$ cat config.mk
export PLATFORM = asap7
export DESIGN_NAME = instruction_encoder_flat
export DESIGN_NICKNAME = d
export VERILOG_FILES = /design/src/rtl/instruction_encoder_if.sv /design/src/rtl/instruction_encoder.sv /design/src/flat_wrapper.sv
export SDC_FILE = /design/constraint.sdc
export NUM_CORES = 1
export LEC_CHECK = 0
export BUFFER_PORTS_ARGS = -buffer_cell BUFx2_ASAP7_75t_R
export CAP_MARGIN = 10
export CORE_ASPECT_RATIO = 0.6
export CORE_MARGIN = 1.2
export CORE_UTILIZATION = 52
export CORNER = TC
export CTS_CLUSTER_SIZE = 8
export DETAILED_ROUTE_END_ITERATION = 10
export PLACE_DENSITY_LB_ADDON = 0.2
export SLEW_MARGIN = 25
export SYNTH_ARGS = -nofsm -noshare
export SYNTH_HDL_FRONTEND = slang
export SYNTH_SLANG_ARGS = --single-unit
export TNS_END_PERCENT = 1
$ cat constraint.sdc
# times in ps, capacitances in fF
create_clock -name i_clk -period 300 [get_ports i_clk]
set_input_delay 15 -clock i_clk [delete_from_list [all_inputs] [get_ports i_clk]]
set_output_delay 15 -clock i_clk [all_outputs]
set_load 0.5 [all_outputs]
$ cat src/rtl/instruction_encoder_if.sv
// Field/handshake bundle for instruction_encoder: decoded fields in, packed words out.
// The slave modport is the encoder's view and the master modport is the loader's view.
interface instruction_encoder_if #(
  parameter int DEPTH = 4
);
  localparam int CW = $clog2(DEPTH) + 1;

  logic          in_valid;
  logic          in_ready;
  logic [6:0]    op;
  logic [12:0]   off;
  logic [3:0]    c;
  logic [2:0]    t;
  logic [2:0]    f;
  logic [2:0]    pr;
  logic [3:0]    sa;
  logic [4:0]    pswb;
  logic [2:0]    dst;
  logic [2:0]    srccon;
  logic          wb;
  logic          rc;
  logic [7:0]    imbyte;
  logic          prpo;
  logic          dec;
  logic          inc;
  logic          clear;
  logic [15:0]   instr;
  logic          out_valid;
  logic          out_ready;
  logic [15:0]   addr;
  logic [CW-1:0] count;
  logic          flt;
  logic [6:0]    fltop;

  modport slave (
    input  in_valid, op, off, c, t, f, pr, sa, pswb, dst, srccon, wb, rc,
           imbyte, prpo, dec, inc, clear, out_ready,
    output in_ready, instr, out_valid, addr, count, flt, fltop
  );

  modport master (
    output in_valid, op, off, c, t, f, pr, sa, pswb, dst, srccon, wb, rc,
           imbyte, prpo, dec, inc, clear, out_ready,
    input  in_ready, instr, out_valid, addr, count, flt, fltop
  );
endinterface

$ cat src/rtl/instruction_encoder.sv
// Packs decoded XM-23 fields into 16-bit words, queues them in a FIFO and drains them with byte addresses.
// Optional macro ENC_RANGE_CHECK_EN: faults BRA/LDR/STR offsets that are not sign extensions of their field.
module instruction_encoder #(
  parameter int          DEPTH     = 4,
  parameter logic [15:0] BASE_ADDR = 16'h0000
) (
  input logic                  i_clk,
  input logic                  i_rst,
  instruction_encoder_if.slave bus
);
  localparam int AW = (DEPTH > 1) ? $clog2(DEPTH) : 1;
  localparam int CW = $clog2(DEPTH) + 1;

  logic [15:0]   r_mem [DEPTH];
  logic [AW-1:0] r_wrPtr;
  logic [AW-1:0] r_rdPtr;
  logic [CW-1:0] r_count;
  logic [15:0]   r_addr;
  logic          r_flt;
  logic [6:0]    r_fltOp;

  logic [15:0] w_word;
  logic        w_opOk;
  logic [3:0]  w_aluIdx;
  logic [1:0]  w_movIdx;
  logic        w_full;
  logic        w_empty;
  logic        w_accept;
  logic        w_push;
  logic        w_pop;
  logic        w_fault;

  // Low-bit arithmetic yields the ALU (ADD..BIS) and MOVL..MOVH sub-opcodes directly.
  assign w_aluIdx = bus.op[3:0] - 4'd7;
  assign w_movIdx = bus.op[1:0] - 2'd2;

  always_comb begin
    w_word = 16'h0000;
    w_opOk = 1'b1;
    case (bus.op) inside
      7'd0: w_word = {3'b000, bus.off};
      7'd1: begin
        w_word = {6'b001000, bus.off[9:0]};
`ifdef ENC_RANGE_CHECK_EN
        w_opOk = (bus.off[12:10] == {3{bus.off[9]}});
`endif
      end
      7'd2:  w_word = {6'b001001, bus.c, bus.t, bus.f};
      7'd3:  w_word = {13'h0500, bus.pr};
      7'd4:  w_word = {12'h281, bus.sa};
      7'd5:  w_word = {11'h141, bus.pswb};
      7'd6:  w_word = {11'h142, bus.pswb};
      [7'd7:7'd17]:
        w_word = {4'b0100, w_aluIdx, bus.rc, bus.wb, bus.srccon, bus.dst};
      7'd18: w_word = {8'h4C, 1'b0, bus.wb, bus.srccon, bus.dst};
      7'd19: w_word = {8'h4C, 1'b1, 1'b0, bus.srccon, bus.dst};
      7'd20: w_word = {8'h4D, 1'b0, bus.wb, 3'b000, bus.dst};
      7'd21: w_word = {8'h4D, 1'b1, bus.wb, 3'b000, bus.dst};
      7'd22: w_word = {13'h09C0, bus.dst};
      7'd23: w_word = {13'h09C1, bus.dst};
      7'd24, 7'd25:
        w_word = {5'b01011, bus.op[0], bus.prpo, bus.dec, bus.inc, bus.wb,
                  bus.srccon, bus.dst};
      [7'd26:7'd29]:
        w_word = {3'b011, w_movIdx, bus.imbyte, bus.dst};
      7'd30, 7'd31: begin
        w_word = {1'b1, bus.op[0], bus.off[6:0], bus.wb, bus.srccon, bus.dst};
`ifdef ENC_RANGE_CHECK_EN
        w_opOk = (bus.off[12:7] == {6{bus.off[6]}});
`endif
      end
      7'd32:   w_word = 16'h5000;
      default: w_opOk = 1'b0;
    endcase
  end

  assign w_full   = (r_count == CW'(DEPTH));
  assign w_empty  = (r_count == '0);
  assign w_accept = bus.in_valid & ~w_full;
  assign w_push   = w_accept & w_opOk;
  assign w_fault  = w_accept & ~w_opOk;
  assign w_pop    = ~w_empty & bus.out_ready;

  // Circular buffer; the address counter only moves when a word leaves.
  always_ff @(posedge i_clk or posedge i_rst) begin
    if (i_rst) begin
      for (int i = 0; i < DEPTH; i++) r_mem[i] <= 16'h0000;
      r_wrPtr <= '0;
      r_rdPtr <= '0;
      r_count <= '0;
      r_addr  <= BASE_ADDR;
    end else begin
      if (w_push) begin
        r_mem[r_wrPtr] <= w_word;
        r_wrPtr        <= r_wrPtr + AW'(1);
      end
      if (w_pop) begin
        r_rdPtr <= r_rdPtr + AW'(1);
        r_addr  <= r_addr + 16'd2;
      end
      if (w_push && !w_pop) begin
        r_count <= r_count + CW'(1);
      end else if (!w_push && w_pop) begin
        r_count <= r_count - CW'(1);
      end
    end
  end

  // A new fault wins over a simultaneous clear so it is never lost.
  always_ff @(posedge i_clk or posedge i_rst) begin
    if (i_rst) begin
      r_flt   <= 1'b0;
      r_fltOp <= 7'd0;
    end else if (w_fault) begin
      r_flt   <= 1'b1;
      r_fltOp <= bus.op;
    end else if (bus.clear) begin
      r_flt   <= 1'b0;
    end
  end

  assign bus.in_ready  = ~w_full;
  assign bus.out_valid = ~w_empty;
  assign bus.instr     = r_mem[r_rdPtr];
  assign bus.addr      = r_addr;
  assign bus.count     = r_count;
  assign bus.flt       = r_flt;
  assign bus.fltop     = r_fltOp;
endmodule

$ cat src/flat_wrapper.sv
// flat-port wrapper written by rule: the top's interface ports become plain ports
module instruction_encoder_flat 
#(
  parameter int          DEPTH     = 4,
  parameter logic [15:0] BASE_ADDR = 16'h0000
)
  (i_clk, i_rst, bus_in_valid, bus_op, bus_off, bus_c, bus_t, bus_f, bus_pr, bus_sa, bus_pswb, bus_dst, bus_srccon, bus_wb, bus_rc, bus_imbyte, bus_prpo, bus_dec, bus_inc, bus_clear, bus_out_ready, bus_in_ready, bus_instr, bus_out_valid, bus_addr, bus_count, bus_flt, bus_fltop);
  instruction_encoder_if #(.DEPTH(DEPTH)) bus_i ();
  input logic i_clk;
  input logic i_rst;
  input wire logic [$bits(bus_i.in_valid)-1:0] bus_in_valid;
  input wire logic [$bits(bus_i.op)-1:0] bus_op;
  input wire logic [$bits(bus_i.off)-1:0] bus_off;
  input wire logic [$bits(bus_i.c)-1:0] bus_c;
  input wire logic [$bits(bus_i.t)-1:0] bus_t;
  input wire logic [$bits(bus_i.f)-1:0] bus_f;
  input wire logic [$bits(bus_i.pr)-1:0] bus_pr;
  input wire logic [$bits(bus_i.sa)-1:0] bus_sa;
  input wire logic [$bits(bus_i.pswb)-1:0] bus_pswb;
  input wire logic [$bits(bus_i.dst)-1:0] bus_dst;
  input wire logic [$bits(bus_i.srccon)-1:0] bus_srccon;
  input wire logic [$bits(bus_i.wb)-1:0] bus_wb;
  input wire logic [$bits(bus_i.rc)-1:0] bus_rc;
  input wire logic [$bits(bus_i.imbyte)-1:0] bus_imbyte;
  input wire logic [$bits(bus_i.prpo)-1:0] bus_prpo;
  input wire logic [$bits(bus_i.dec)-1:0] bus_dec;
  input wire logic [$bits(bus_i.inc)-1:0] bus_inc;
  input wire logic [$bits(bus_i.clear)-1:0] bus_clear;
  input wire logic [$bits(bus_i.out_ready)-1:0] bus_out_ready;
  output wire logic [$bits(bus_i.in_ready)-1:0] bus_in_ready;
  output wire logic [$bits(bus_i.instr)-1:0] bus_instr;
  output wire logic [$bits(bus_i.out_valid)-1:0] bus_out_valid;
  output wire logic [$bits(bus_i.addr)-1:0] bus_addr;
  output wire logic [$bits(bus_i.count)-1:0] bus_count;
  output wire logic [$bits(bus_i.flt)-1:0] bus_flt;
  output wire logic [$bits(bus_i.fltop)-1:0] bus_fltop;
  assign bus_i.in_valid = bus_in_valid;
  assign bus_i.op = bus_op;
  assign bus_i.off = bus_off;
  assign bus_i.c = bus_c;
  assign bus_i.t = bus_t;
  assign bus_i.f = bus_f;
  assign bus_i.pr = bus_pr;
  assign bus_i.sa = bus_sa;
  assign bus_i.pswb = bus_pswb;
  assign bus_i.dst = bus_dst;
  assign bus_i.srccon = bus_srccon;
  assign bus_i.wb = bus_wb;
  assign bus_i.rc = bus_rc;
  assign bus_i.imbyte = bus_imbyte;
  assign bus_i.prpo = bus_prpo;
  assign bus_i.dec = bus_dec;
  assign bus_i.inc = bus_inc;
  assign bus_i.clear = bus_clear;
  assign bus_i.out_ready = bus_out_ready;
  assign bus_in_ready = bus_i.in_ready;
  assign bus_instr = bus_i.instr;
  assign bus_out_valid = bus_i.out_valid;
  assign bus_addr = bus_i.addr;
  assign bus_count = bus_i.count;
  assign bus_flt = bus_i.flt;
  assign bus_fltop = bus_i.fltop;
  instruction_encoder #(.DEPTH(DEPTH), .BASE_ADDR(BASE_ADDR)) u_core (.i_clk(i_clk), .i_rst(i_rst), .bus(bus_i));
endmodule
==> results of run 1 <==
## metrics by stage
stage / instances / util [%]
finish: 950 / 67.1
detailed placement: 909 / 64.1
floorplan: 704 / -
global placement: 909 / 64.1
global route: 950 / 67.1
CTS: 939 / 66.0
## final cells by class
cell class                 instances  area [um^2]  share of cell area (%)
multi-input combinational        402         43.3                    40.3
inverter                          74         3.28                    3.05
tie                               95         4.16                    3.87
sequential                        94         35.6                    33.1
tap                               72         2.10                    1.95
clock buffer                      10         1.09                    1.02
timing repair buffer             198         17.2                    16.0
clock inverter                     5        0.744                   0.692
## timing repair
| action | in CTS | in global routing |
|---|---|---|
| resized for setup | 4 | 17 |
| hold endpoints to repair | 37 | 4 |
| pin swaps | 0 | 5 |
| setup endpoints to repair | 13 | 13 |
| cloned | 0 | 2 |
| setup buffers | 0 | 7 |
| hold buffers | 15 | 2 |
## state kept, by name, summed over array words and instances, names as in the netlist
signal,flops
u_core.r_wrPtr,2
u_core.r_rdPtr,2
u_core.bus.addr,15
u_core.r_mem,64
u_core.bus.flt,1
u_core.bus.count,3
u_core.bus.fltop,7
## power groups by stage
| stage | sequential (W) | clock, W | combinational, W |
|---|---|---|---|
| after floorplan | 0.000719 | 0 | 0.000742 |
| after global placement | 0.000724 | 0 | 0.000950 |
| after detailed placement | 0.000728 | 0 | 0.000958 |
| after CTS | 0.000716 | 0.000215 | 0.000969 |
| after global routing | 0.000727 | 0.000226 | 0.00110 |
| final | 0.000718 | 0.000214 | 0.00105 |
## placed cells by master (no fill, tap or decap), types with 4 or more instances in the layout
| master | count |
|---|---|
| TIEHIx1 | 94 |
| OR4x1 | 4 |
| BUFx12f | 4 |
| BUFx4 | 9 |
| AND3x1 | 9 |
| INVx1 | 72 |
| AOI211x1 | 4 |
| BUFx3 | 61 |
| OAI21x1 | 17 |
| NAND2x1 | 51 |
| OR2x2 | 7 |
| AO222x2 | 6 |
| XNOR2x2 | 17 |
| NOR3x1 | 4 |
| AOI21x1 | 4 |
| AO32x1 | 9 |
| DFFASRHQNx1 | 94 |
| AND2x2 | 19 |
| AND4x1 | 8 |
| AO21x1 | 60 |
| NOR2x1 | 29 |
| OA211x2 | 19 |
| BUFx2 | 120 |
| AND5x1 | 4 |
| OA21x2 | 68 |
| BUFx6f | 11 |
| OR3x1 | 23 |
| OR5x1 | 5 |
| AO22x1 | 4 |
| AO221x1 | 9 |
## logic make-up after synthesis
kind of cell	Yosys count	share of synthesized area, %
compound gates	212	28.1
other cells	2	0.103
simple gates	169	18.6
flops	94	41.8
buf+inv	113	7.43
xor+xnor	21	3.96
## cell usage after synthesis, types with 17 or more instances
library cell / count / share of area [%]
XNOR2x2: 17 / 3.2
BUFx2: 31 / 2.6
AND2x2: 19 / 1.9
DFFASRHQNx1: 94 / 42
NAND2x1: 52 / 5.3
OA21x2: 68 / 8.1
OA211x2: 19 / 2.6
NOR2x1: 29 / 3.0
INVx1: 74 / 3.8
OAI21x1: 17 / 2.3
AO21x1: 60 / 6.2
OR3x1: 23 / 2.4
## metal layers
metal | up-vias | GRT usage (%) | share of wire [%] | wire length [um]
M3 | 604 | 19.0 | 44 | 932
M2 | 3833 | 26.3 | 37 | 796
M4 | 78 | 4.13 | 15 | 329
M5 | 2 | 2.67 | 3.3 | 71
M1 | 2546 | - | - | -
M7 | - | 0 | 0 | 0
M6 | 0 | 0 | 0 | 0
## worst reg2reg max path, stage delays in order, from the launching register on
cell         delay, ps
DFFASRHQNx1         74
AND3x2              28
OR5x1               42
OR3x1               37
OR5x1               58
NOR2x1              19
XNOR2x1             23
## worst max path at each step
stage	start	end	slack [ps]	depth (start not counted)
floorplan	u_core.bus.count[2]$_DFFE_PP0P_	u_core.bus.addr[15]$_DFFE_PP0P_	-27	7
global placement	bus_op[3]	u_core.r_mem[46]$_DFFE_PP0P_	-3	8
detailed placement	bus_op[2]	u_core.r_mem[12]$_DFFE_PP0P_	-8	9
CTS	u_core.r_rdPtr[1]$_DFFE_PP0P_	bus_instr[12]	0.7	5
global route	u_core.r_rdPtr[1]$_DFFE_PP0P_	bus_instr[3]	-13	6
finish	u_core.r_rdPtr[1]$_DFFE_PP0P_	bus_instr[3]	-4	6
==> flow_metrics.tcl, run 1 <==
set metrics [dict create \
    status "complete, but fails checks" \
    violations "negative setup slack" \
    switching_power_w 0.000703 \
    syn_inst 611 \
    drt-initial-drc-count 268 \
    avgRoutedWirePerCell_um 2.24 \
    core_um2 160 \
    intPower_w 0.00128 \
    path_class "register to output port" \
    postRouteAntennaNets 0 \
    min_to "u_core.r_mem[53]$_DFFE_PP0P_" \
    crit_arrival_ps 289 \
    p_total_w 0.00198 \
    synth_warnings 1 \
    r2r-end "u_core.bus.addr[15]$_DFFE_PP0P_" \
    p_leak_nw 80.7 \
    p_seq_share_pct 36.2 \
    drv_slew 0 \
    rr_startpoint "u_core.bus.count[1]$_DFFE_PP0P_" \
    cts_buffers 9 \
    pwr-share-clk_pct 10.8 \
    initial_core_util_pct 53.3 \
    worstHoldPathType "primary input to register" \
    die_w_um 18.9 \
    path_max_fanout 32 \
    clockBufferDepth 2 \
    yosysUniqueCellTypes 43 \
    crit_chain "BUFx6f -> BUFx12f -> NAND2x1 -> OA211x2 -> AO21x1 -> BUFx2" \
    layout.nets 940 \
    grt_overflow 0 \
    pwr-share-comb_pct 53.0 \
    cpLargestDelayFamily "flip-flops" \
    max_slew.worst_pin.slew_ps 115 \
    io_pins 111 \
    ys_seq_area_share_pct 41.8 \
    swShare_pct 35.5 \
    slowest_stage "DFFASRHQNx1" \
    pre_cts_slack_ps -8.07 \
    rsz0062_at_grt "yes" \
    fillCellCount 828 \
    postLayoutCellArea_um2 107 \
    postPlaceCellArea_um2 103 \
    clkSinkCount 94 \
    path_clk_slew_ps 30 \
    track_usage_pct 10.5 \
    die_area_um2 233 \
    synthToLayoutAreaGrowth_pct 26.0 \
    num_vias 7063 \
    worstRegToRegCells 6 \
    drive_above_1_share_pct 42.1 \
    startpoint_type "register" \
    r2r_slack_ps 5 \
    viasPerCell 7.43 \
    syn_area_per_cell_um2 0.140 \
    fin_ws_ps -4.25 \
    slew_headroom_pct 64.2 \
    io_buffers 109 \
    critPathMaxStageDelay_ps 71 \
    whs_ps 1.74 \
    hold_viol 0 \
    period_share_pct 101 \
    cp_data_required_time_ps 285 \
    hold_depth 3 \
    grt_pass1_wl_um 3200 \
    setup_viol 2 \
    fp.dieH_um 12.3 \
    async_flop_share_pct 100 \
    ir_drop_uv 11600 \
    drv_cap 0 \
    gp_congestion 0.617 \
    clk_latency_ps 67 \
    max_freq_ghz 3.29 \
    fin_skew_ps 4.58 \
    cts_tree "done" \
    worst-path-buf-inv 3 \
    min_from "bus_srccon[2]" \
    grt_max_degree 66 \
    ys.flop_type "DFFASRHQNx1" \
    routed_wl_um 2130 \
    ys_seq_elements 94 \
    antennaDiodeCount 0 \
    drcViolationCount 0 \
    cts-root-buf "BUFx4" \
    setup.worst_path.end_class "output port" \
    p_per_area_nw_per_um2 18400 \
    grt_pass1_vias 6305 \
    synthesis.area_um2 85.3 \
    finalSetupTns_ps -4.98 \
    row_count 36 \
    dp_hpwl_um 1550 \
    h-tree-depth 3 \
    fin_crit_ps 304 \
    firstDrtPassIters 4 \
]
No activity file was read; power rests on OpenSTA's default activity.
==> run 2: changes to the inputs <==
--- a/config.mk
+++ b/config.mk
@@ -13,6 +13,7 @@
 export CORNER = TC
 export CTS_CLUSTER_SIZE = 8
 export DETAILED_ROUTE_END_ITERATION = 10
+export GPL_TIMING_DRIVEN = 0
 export PLACE_DENSITY_LB_ADDON = 0.2
 export SLEW_MARGIN = 25
 export SYNTH_ARGS = -nofsm -noshare
==> run 2 against run 1 <==
The run still ends with negative setup slack unresolved. Clock skew rose by 0.22 ps. Critical path depth rose by 1. Cell count fell by 2.5%. Via count fell by 0.24%. Largest cell class unchanged.
==> flow_metrics.tcl, run 2 (synthesis results as in run 1) <==
set metrics [dict create \
    status "complete, but fails checks" \
    violations "negative setup slack" \
    routed_wl_um 2210 \
    clockBufferDepth 2 \
    worstRegToRegCells 7 \
    m3_length_um 968 \
    path_class "register to register" \
    initial_core_util_pct 53.3 \
    startpoint_type "register" \
    hold_viol 0 \
    postRouteAntennaNets 0 \
    slew_headroom_pct 72.8 \
    worstHoldPathType "primary input to asynchronous set/reset pin" \
    io_pins 111 \
    final_common_cell "BUFx2" \
    grt_pass1_wl_um 3420 \
    clkSinkCount 94 \
    grt_pass1_vias 6439 \
    crit_chain "BUFx3 -> AND3x4 -> OR5x1 -> OR3x2 -> OR5x1 -> NOR2x1 -> XNOR2x1" \
    avgRoutedWirePerCell_um 2.39 \
    firstDrtPassIters 4 \
    setup.worst_path.end_class "register" \
    crit_top_cell "OR5x1" \
    num_vias 7046 \
    r2r_slack_ps -15 \
    slowest_stage "DFFASRHQNx1" \
    grt_max_degree 43 \
    switching_power_w 0.000708 \
    mostFrequentLayoutCells "BUFx2 (141), DFFASRHQNx1 (94), TIEHIx1 (94)" \
    pwr-share-comb_pct 51.7 \
    finalSetupTns_ps -138 \
    fin_skew_ps 4.80 \
    fp.dieH_um 12.3 \
    layout.nets 915 \
    max_freq_ghz 3.18 \
    pwr-share-clk_pct 11.9 \
    core_um2 160 \
    cp_data_required_time_ps 352 \
    rr_startpoint "u_core.bus.count[0]$_DFFE_PP0P_" \
    track_usage_pct 11.4 \
    swShare_pct 35.9 \
    cts_buffers 9 \
    gp_congestion 0.607 \
    grt_overflow 0 \
    critPathMaxStageDelay_ps 61 \
    viasPerCell 7.61 \
    largest_reg_flops 64 \
    p_total_w 0.00197 \
    path_max_fanout 3 \
    cts_tree "done" \
    place_inst 887 \
    clk_latency_ps 67 \
    die_w_um 18.9 \
    worst-path-buf-inv 1 \
    route.m4.wl_um 368 \
    setup_viol 26 \
    drt-initial-drc-count 150 \
    p_leak_nw 75.6 \
    rsz0062_at_grt "yes" \
    dp_hpwl_um 1680 \
    cts-root-buf "BUFx4" \
    r2r-end "u_core.bus.addr[15]$_DFFE_PP0P_" \
    wirelength_m2_um 813 \
    drv_cap 0 \
    period_share_pct 105 \
    intPower_w 0.00126 \
    crit_arrival_ps 367 \
    p_seq_share_pct 36.5 \
    cpLargestDelayFamily "simple AND/OR/NAND/NOR gates" \
    drv_slew 0 \
    ir_drop_uv 11100 \
    fin_util_pct 65.7 \
    top_register "u_core.r_mem" \
    h-tree-depth 3 \
    p_per_area_nw_per_um2 18700 \
    fin_ws_ps -14.7 \
    synthToLayoutAreaGrowth_pct 23.2 \
    max_slew.worst_pin.slew_ps 87.1 \
    finalNonFillerCells 926 \
    antennaDiodeCount 0 \
    die_area_um2 233 \
    path_clk_slew_ps 32 \
    drive_above_1_share_pct 40.5 \
    pre_cts_slack_ps -47.9 \
    fin_crit_ps 315 \
    drcViolationCount 0 \
    io_buffers 109 \
    row_count 36 \
]
[run 2: cell types whose count changed in the layout (fill, tap and decap cells not counted), sizes merged]
cell,change
BUF,-24
[run 2: worst max path at each step]
stage	startpoint	depth (start not counted)	slack, ps	endpoint
after global placement	i_rst	2	-49	u_core.r_mem[26]$_DFFE_PP0P_
after detailed placement	u_core.bus.count[1]$_DFFE_PP0P_	6	-48	u_core.bus.addr[15]$_DFFE_PP0P_
after floorplan	u_core.bus.count[2]$_DFFE_PP0P_	7	-27	u_core.bus.addr[15]$_DFFE_PP0P_
final	u_core.bus.count[0]$_DFFE_PP0P_	7	-15	u_core.bus.addr[15]$_DFFE_PP0P_
after CTS	u_core.bus.count[2]$_DFFE_PP0P_	7	-16	u_core.bus.addr[15]$_DFFE_PP0P_
after global routing	u_core.bus.count[0]$_DFFE_PP0P_	7	-21	u_core.bus.addr[15]$_DFFE_PP0P_
[run 2: final cells by class]
cell class | count | area [um^2]
Clock inverter | 5 | 0.787
Tie cell | 95 | 4.16
Multi-Input combinational cell | 402 | 43.4
Sequential cell | 94 | 35.6
Tap cell | 72 | 2.10
Buffer | 37 | 3.81
Inverter | 74 | 3.31
Clock buffer | 11 | 1.30
Timing Repair Buffer | 136 | 10.7
Fill cell | 896 | 55.0
[run 2: layer usage]
layer	track usage [%]	share of wire (%)	up-vias
M1	-	-	2497
M2	28.2	37	3783
M3	20.9	44	687
M4	5.18	17	79
M5	2.14	2.7	0
M6	0	0	0
M7	0	0	-
[run 2: worst register-to-register path, stage delays in order, from the launching register on]
cell,delay (ps)
DFFASRHQNx1,61
BUFx3,25
AND3x4,30
OR5x1,43
OR3x2,40
OR5x1,58
NOR2x1,19
XNOR2x1,23
[run 2: what timing repair did]
action	CTS	global route
setup buffers	7	3
gates resized for setup	17	20
pin swaps	4	6
setup endpoints to repair	66	66
hold buffers	13	2
hold endpoints to repair	61	2
[run 2: stage by stage]
step / instance area [um^2] / hold WS, ps
finish: 105 / 2.13
global route: 105 / 2.53
CTS: 104 / 0.638
detailed placement: 100 / 26.8
global placement: 99.5 / 28.1
floorplan: 89.4 / 11.4
[run 2: power groups by stage]
stage	Combinational [W]	Sequential, W	Clock (W)
CTS	0.000991	0.000718	0.000235
global route	0.00107	0.000727	0.000245
detailed placement	0.000957	0.000731	0
global placement	0.000941	0.000729	0
floorplan	0.000742	0.000719	0
finish	0.00102	0.000719	0.000234
==> run 3: changes to the inputs <==
--- a/config.mk
+++ b/config.mk
@@ -9,7 +9,7 @@
 export CAP_MARGIN = 10
 export CORE_ASPECT_RATIO = 0.6
 export CORE_MARGIN = 1.2
-export CORE_UTILIZATION = 52
+export CORE_UTILIZATION = 58
 export CORNER = TC
 export CTS_CLUSTER_SIZE = 8
 export DETAILED_ROUTE_END_ITERATION = 10
==> constraint.sdc (replaced) <==
# times in ps, capacitances in fF
create_clock -name i_clk -period 340 [get_ports i_clk]
set_input_delay 17 -clock i_clk [delete_from_list [all_inputs] [get_ports i_clk]]
set_output_delay 17 -clock i_clk [all_outputs]
set_load 2 [all_outputs]
==> run 3 against run 2 <==
The run now ends clean. Total power fell by 12%. Clock power shrank 18%. Largest cell class unchanged. Global-route usage rose by 0.73 points. Cell count shrank 1.2%. Register-to-register slack better by 22 ps. Critical path depth stayed put. Via count down 0.48%. First-iteration DRC count up 28%. Combinational power fell by 11%. Core utilization up 6.5 points. Worst hold slack got worse by 0.40 ps. Final area down 1.7%.
==> flow_metrics.tcl, run 3 (synthesis results as in run 1) <==
set metrics [dict create \
    synthToLayoutAreaGrowth_pct 21.1 \
    gp_congestion 0.593 \
    swShare_pct 38.0 \
    grt_overflow 0 \
    cts_tree "done" \
    clk_latency_ps 69 \
    io_buffers 109 \
    drt-initial-drc-count 192 \
    final_common_cell "BUFx2" \
    dp_hpwl_um 1620 \
    drv_slew 0 \
    period_share_pct 97.9 \
    top_register "u_core.r_mem" \
    core_um2 143 \
    postRouteAntennaNets 0 \
    cts_buffers 9 \
    intPower_w 0.00107 \
    io_pins 111 \
    die_area_um2 213 \
    p_per_area_nw_per_um2 16800 \
    path_max_fanout 8 \
    setup_viol 0 \
    grt_pass1_wl_um 3300 \
    mostFrequentLayoutCells "BUFx2 (151), DFFASRHQNx1 (94), TIEHIx1 (94)" \
    avgRoutedWirePerCell_um 2.34 \
    pwr-share-comb_pct 52.4 \
    postPlaceCellArea_um2 100 \
    max_slew.worst_pin.slew_ps 91.9 \
    fin_skew_ps 5.49 \
    fillCellCount 717 \
    startpoint_type "register" \
    clkSinkCount 94 \
    max_freq_ghz 3.00 \
    rsz0062_at_grt "yes" \
    fin_crit_ps 333 \
    largest_reg_flops 64 \
    num_vias 7012 \
    path_clk_slew_ps 30 \
    h-tree-depth 3 \
    track_usage_pct 12.2 \
    path_class "register to register" \
    initial_core_util_pct 59.6 \
    drv_cap 0 \
    pwr-share-clk_pct 11.0 \
    rr_startpoint "u_core.bus.count[2]$_DFFE_PP0P_" \
    routed_wl_um 2140 \
    switching_power_w 0.000659 \
    min_from "bus_out_ready" \
    p_seq_share_pct 36.6 \
    cts-root-buf "BUFx4" \
    cp-startpoint "u_core.bus.count[2]$_DFFE_PP0P_" \
    postLayoutCellArea_um2 103 \
    layout.nets 908 \
    ir_drop_uv 6850 \
    finalSetupTns_ps 0 \
    worstHoldPathType "primary input to register" \
    antennaDiodeCount 0 \
    drcViolationCount 0 \
    p_leak_nw 72.6 \
    clockBufferDepth 2 \
    firstDrtPassIters 4 \
    die_w_um 18.1 \
    grt_max_degree 48 \
    row_count 34 \
    fp.dieH_um 11.8 \
    hold_viol 0 \
    viasPerCell 7.66 \
    drive_above_1_share_pct 40.0 \
    cp_data_required_time_ps 389 \
    status "completed" \
    setup.worst_path.end_class "register" \
    slew_headroom_pct 71.3 \
    grt_pass1_vias 6326 \
    crit_arrival_ps 382 \
]
-- run 3: power groups by stage --
stage	clock, W	sequential (W)	combinational, W
after floorplan	0	0.000634	0.000704
after global placement	0	0.000643	0.000877
after detailed placement	0	0.000645	0.000889
after CTS	0.000192	0.000633	0.000904
after global routing	0.000202	0.000642	0.000949
final	0.000191	0.000634	0.000908
-- run 3: what timing repair did --
item                       CTS  global route
setup buffers                3             0
setup endpoints to repair    4            30
pin swaps                    1             1
hold buffers                13             1
gates resized for setup      2             5
hold endpoints to repair    51             3
-- run 3: final timing paths --
path                       cells past startpoint  slack, ps                         endpoint
max                                            7          7  u_core.bus.addr[15]$_DFFE_PP0P_
min                                            4          2  u_core.bus.count[2]$_DFFE_PP0P_
max reg2reg                                    7          7  u_core.bus.addr[15]$_DFFE_PP0P_
min reg2reg                                    1         59     u_core.r_mem[45]$_DFFE_PP0P_
max in group asynchronous                      7        244     u_core.r_mem[28]$_DFFE_PP0P_
min in group asynchronous                      6         16      u_core.r_mem[2]$_DFFE_PP0P_
-- run 3: metrics by stage --
step | util (%) | setup slack (ps) | instances | total power, W | hold WS (ps)
floorplan | - | 3.13 | 704 | 0.00134 | 13.4
global placement | 69.3 | -11.0 | 881 | 0.00152 | 30.4
detailed placement | 69.9 | -17.0 | 883 | 0.00153 | 26.2
CTS | 72.1 | 1.33 | 915 | 0.00173 | 0.885
global route | 72.1 | -0.860 | 915 | 0.00179 | 0.352
finish | 72.1 | 7.14 | 915 | 0.00173 | 1.73
-- run 3: cell type report --
cell class | instances | area, um^2 | area share [%]
clock buffer | 11 | 1.17 | 1.13
tap | 68 | 1.98 | 1.92
buffer | 38 | 3.13 | 3.03
tie | 95 | 4.16 | 4.02
clock inverter | 5 | 0.729 | 0.705
inverter | 74 | 3.30 | 3.19
timing repair buffer | 128 | 9.99 | 9.66
sequential | 94 | 35.6 | 34.5
multi-input combinational | 402 | 43.3 | 41.9
-- run 3: worst max-delay path, stage by stage, from the launching register on --
cell and delay [ps]:
DFFASRHQNx1 63, BUFx4f 27, AND3x2 27, OR5x1 48, OR3x2 47, OR5x1 58
NOR2x1 19, XNOR2x1 23
-- run 3: layer usage --
layer | vias up | global-route usage, % | wire length, um
M7 | - | 0 | 0
M6 | 0 | 0 | 0
M5 | 0 | 3.17 | 75
M4 | 78 | 4.41 | 377
M3 | 689 | 21.7 | 929
M2 | 3763 | 31.0 | 755
M1 | 2482 | - | -
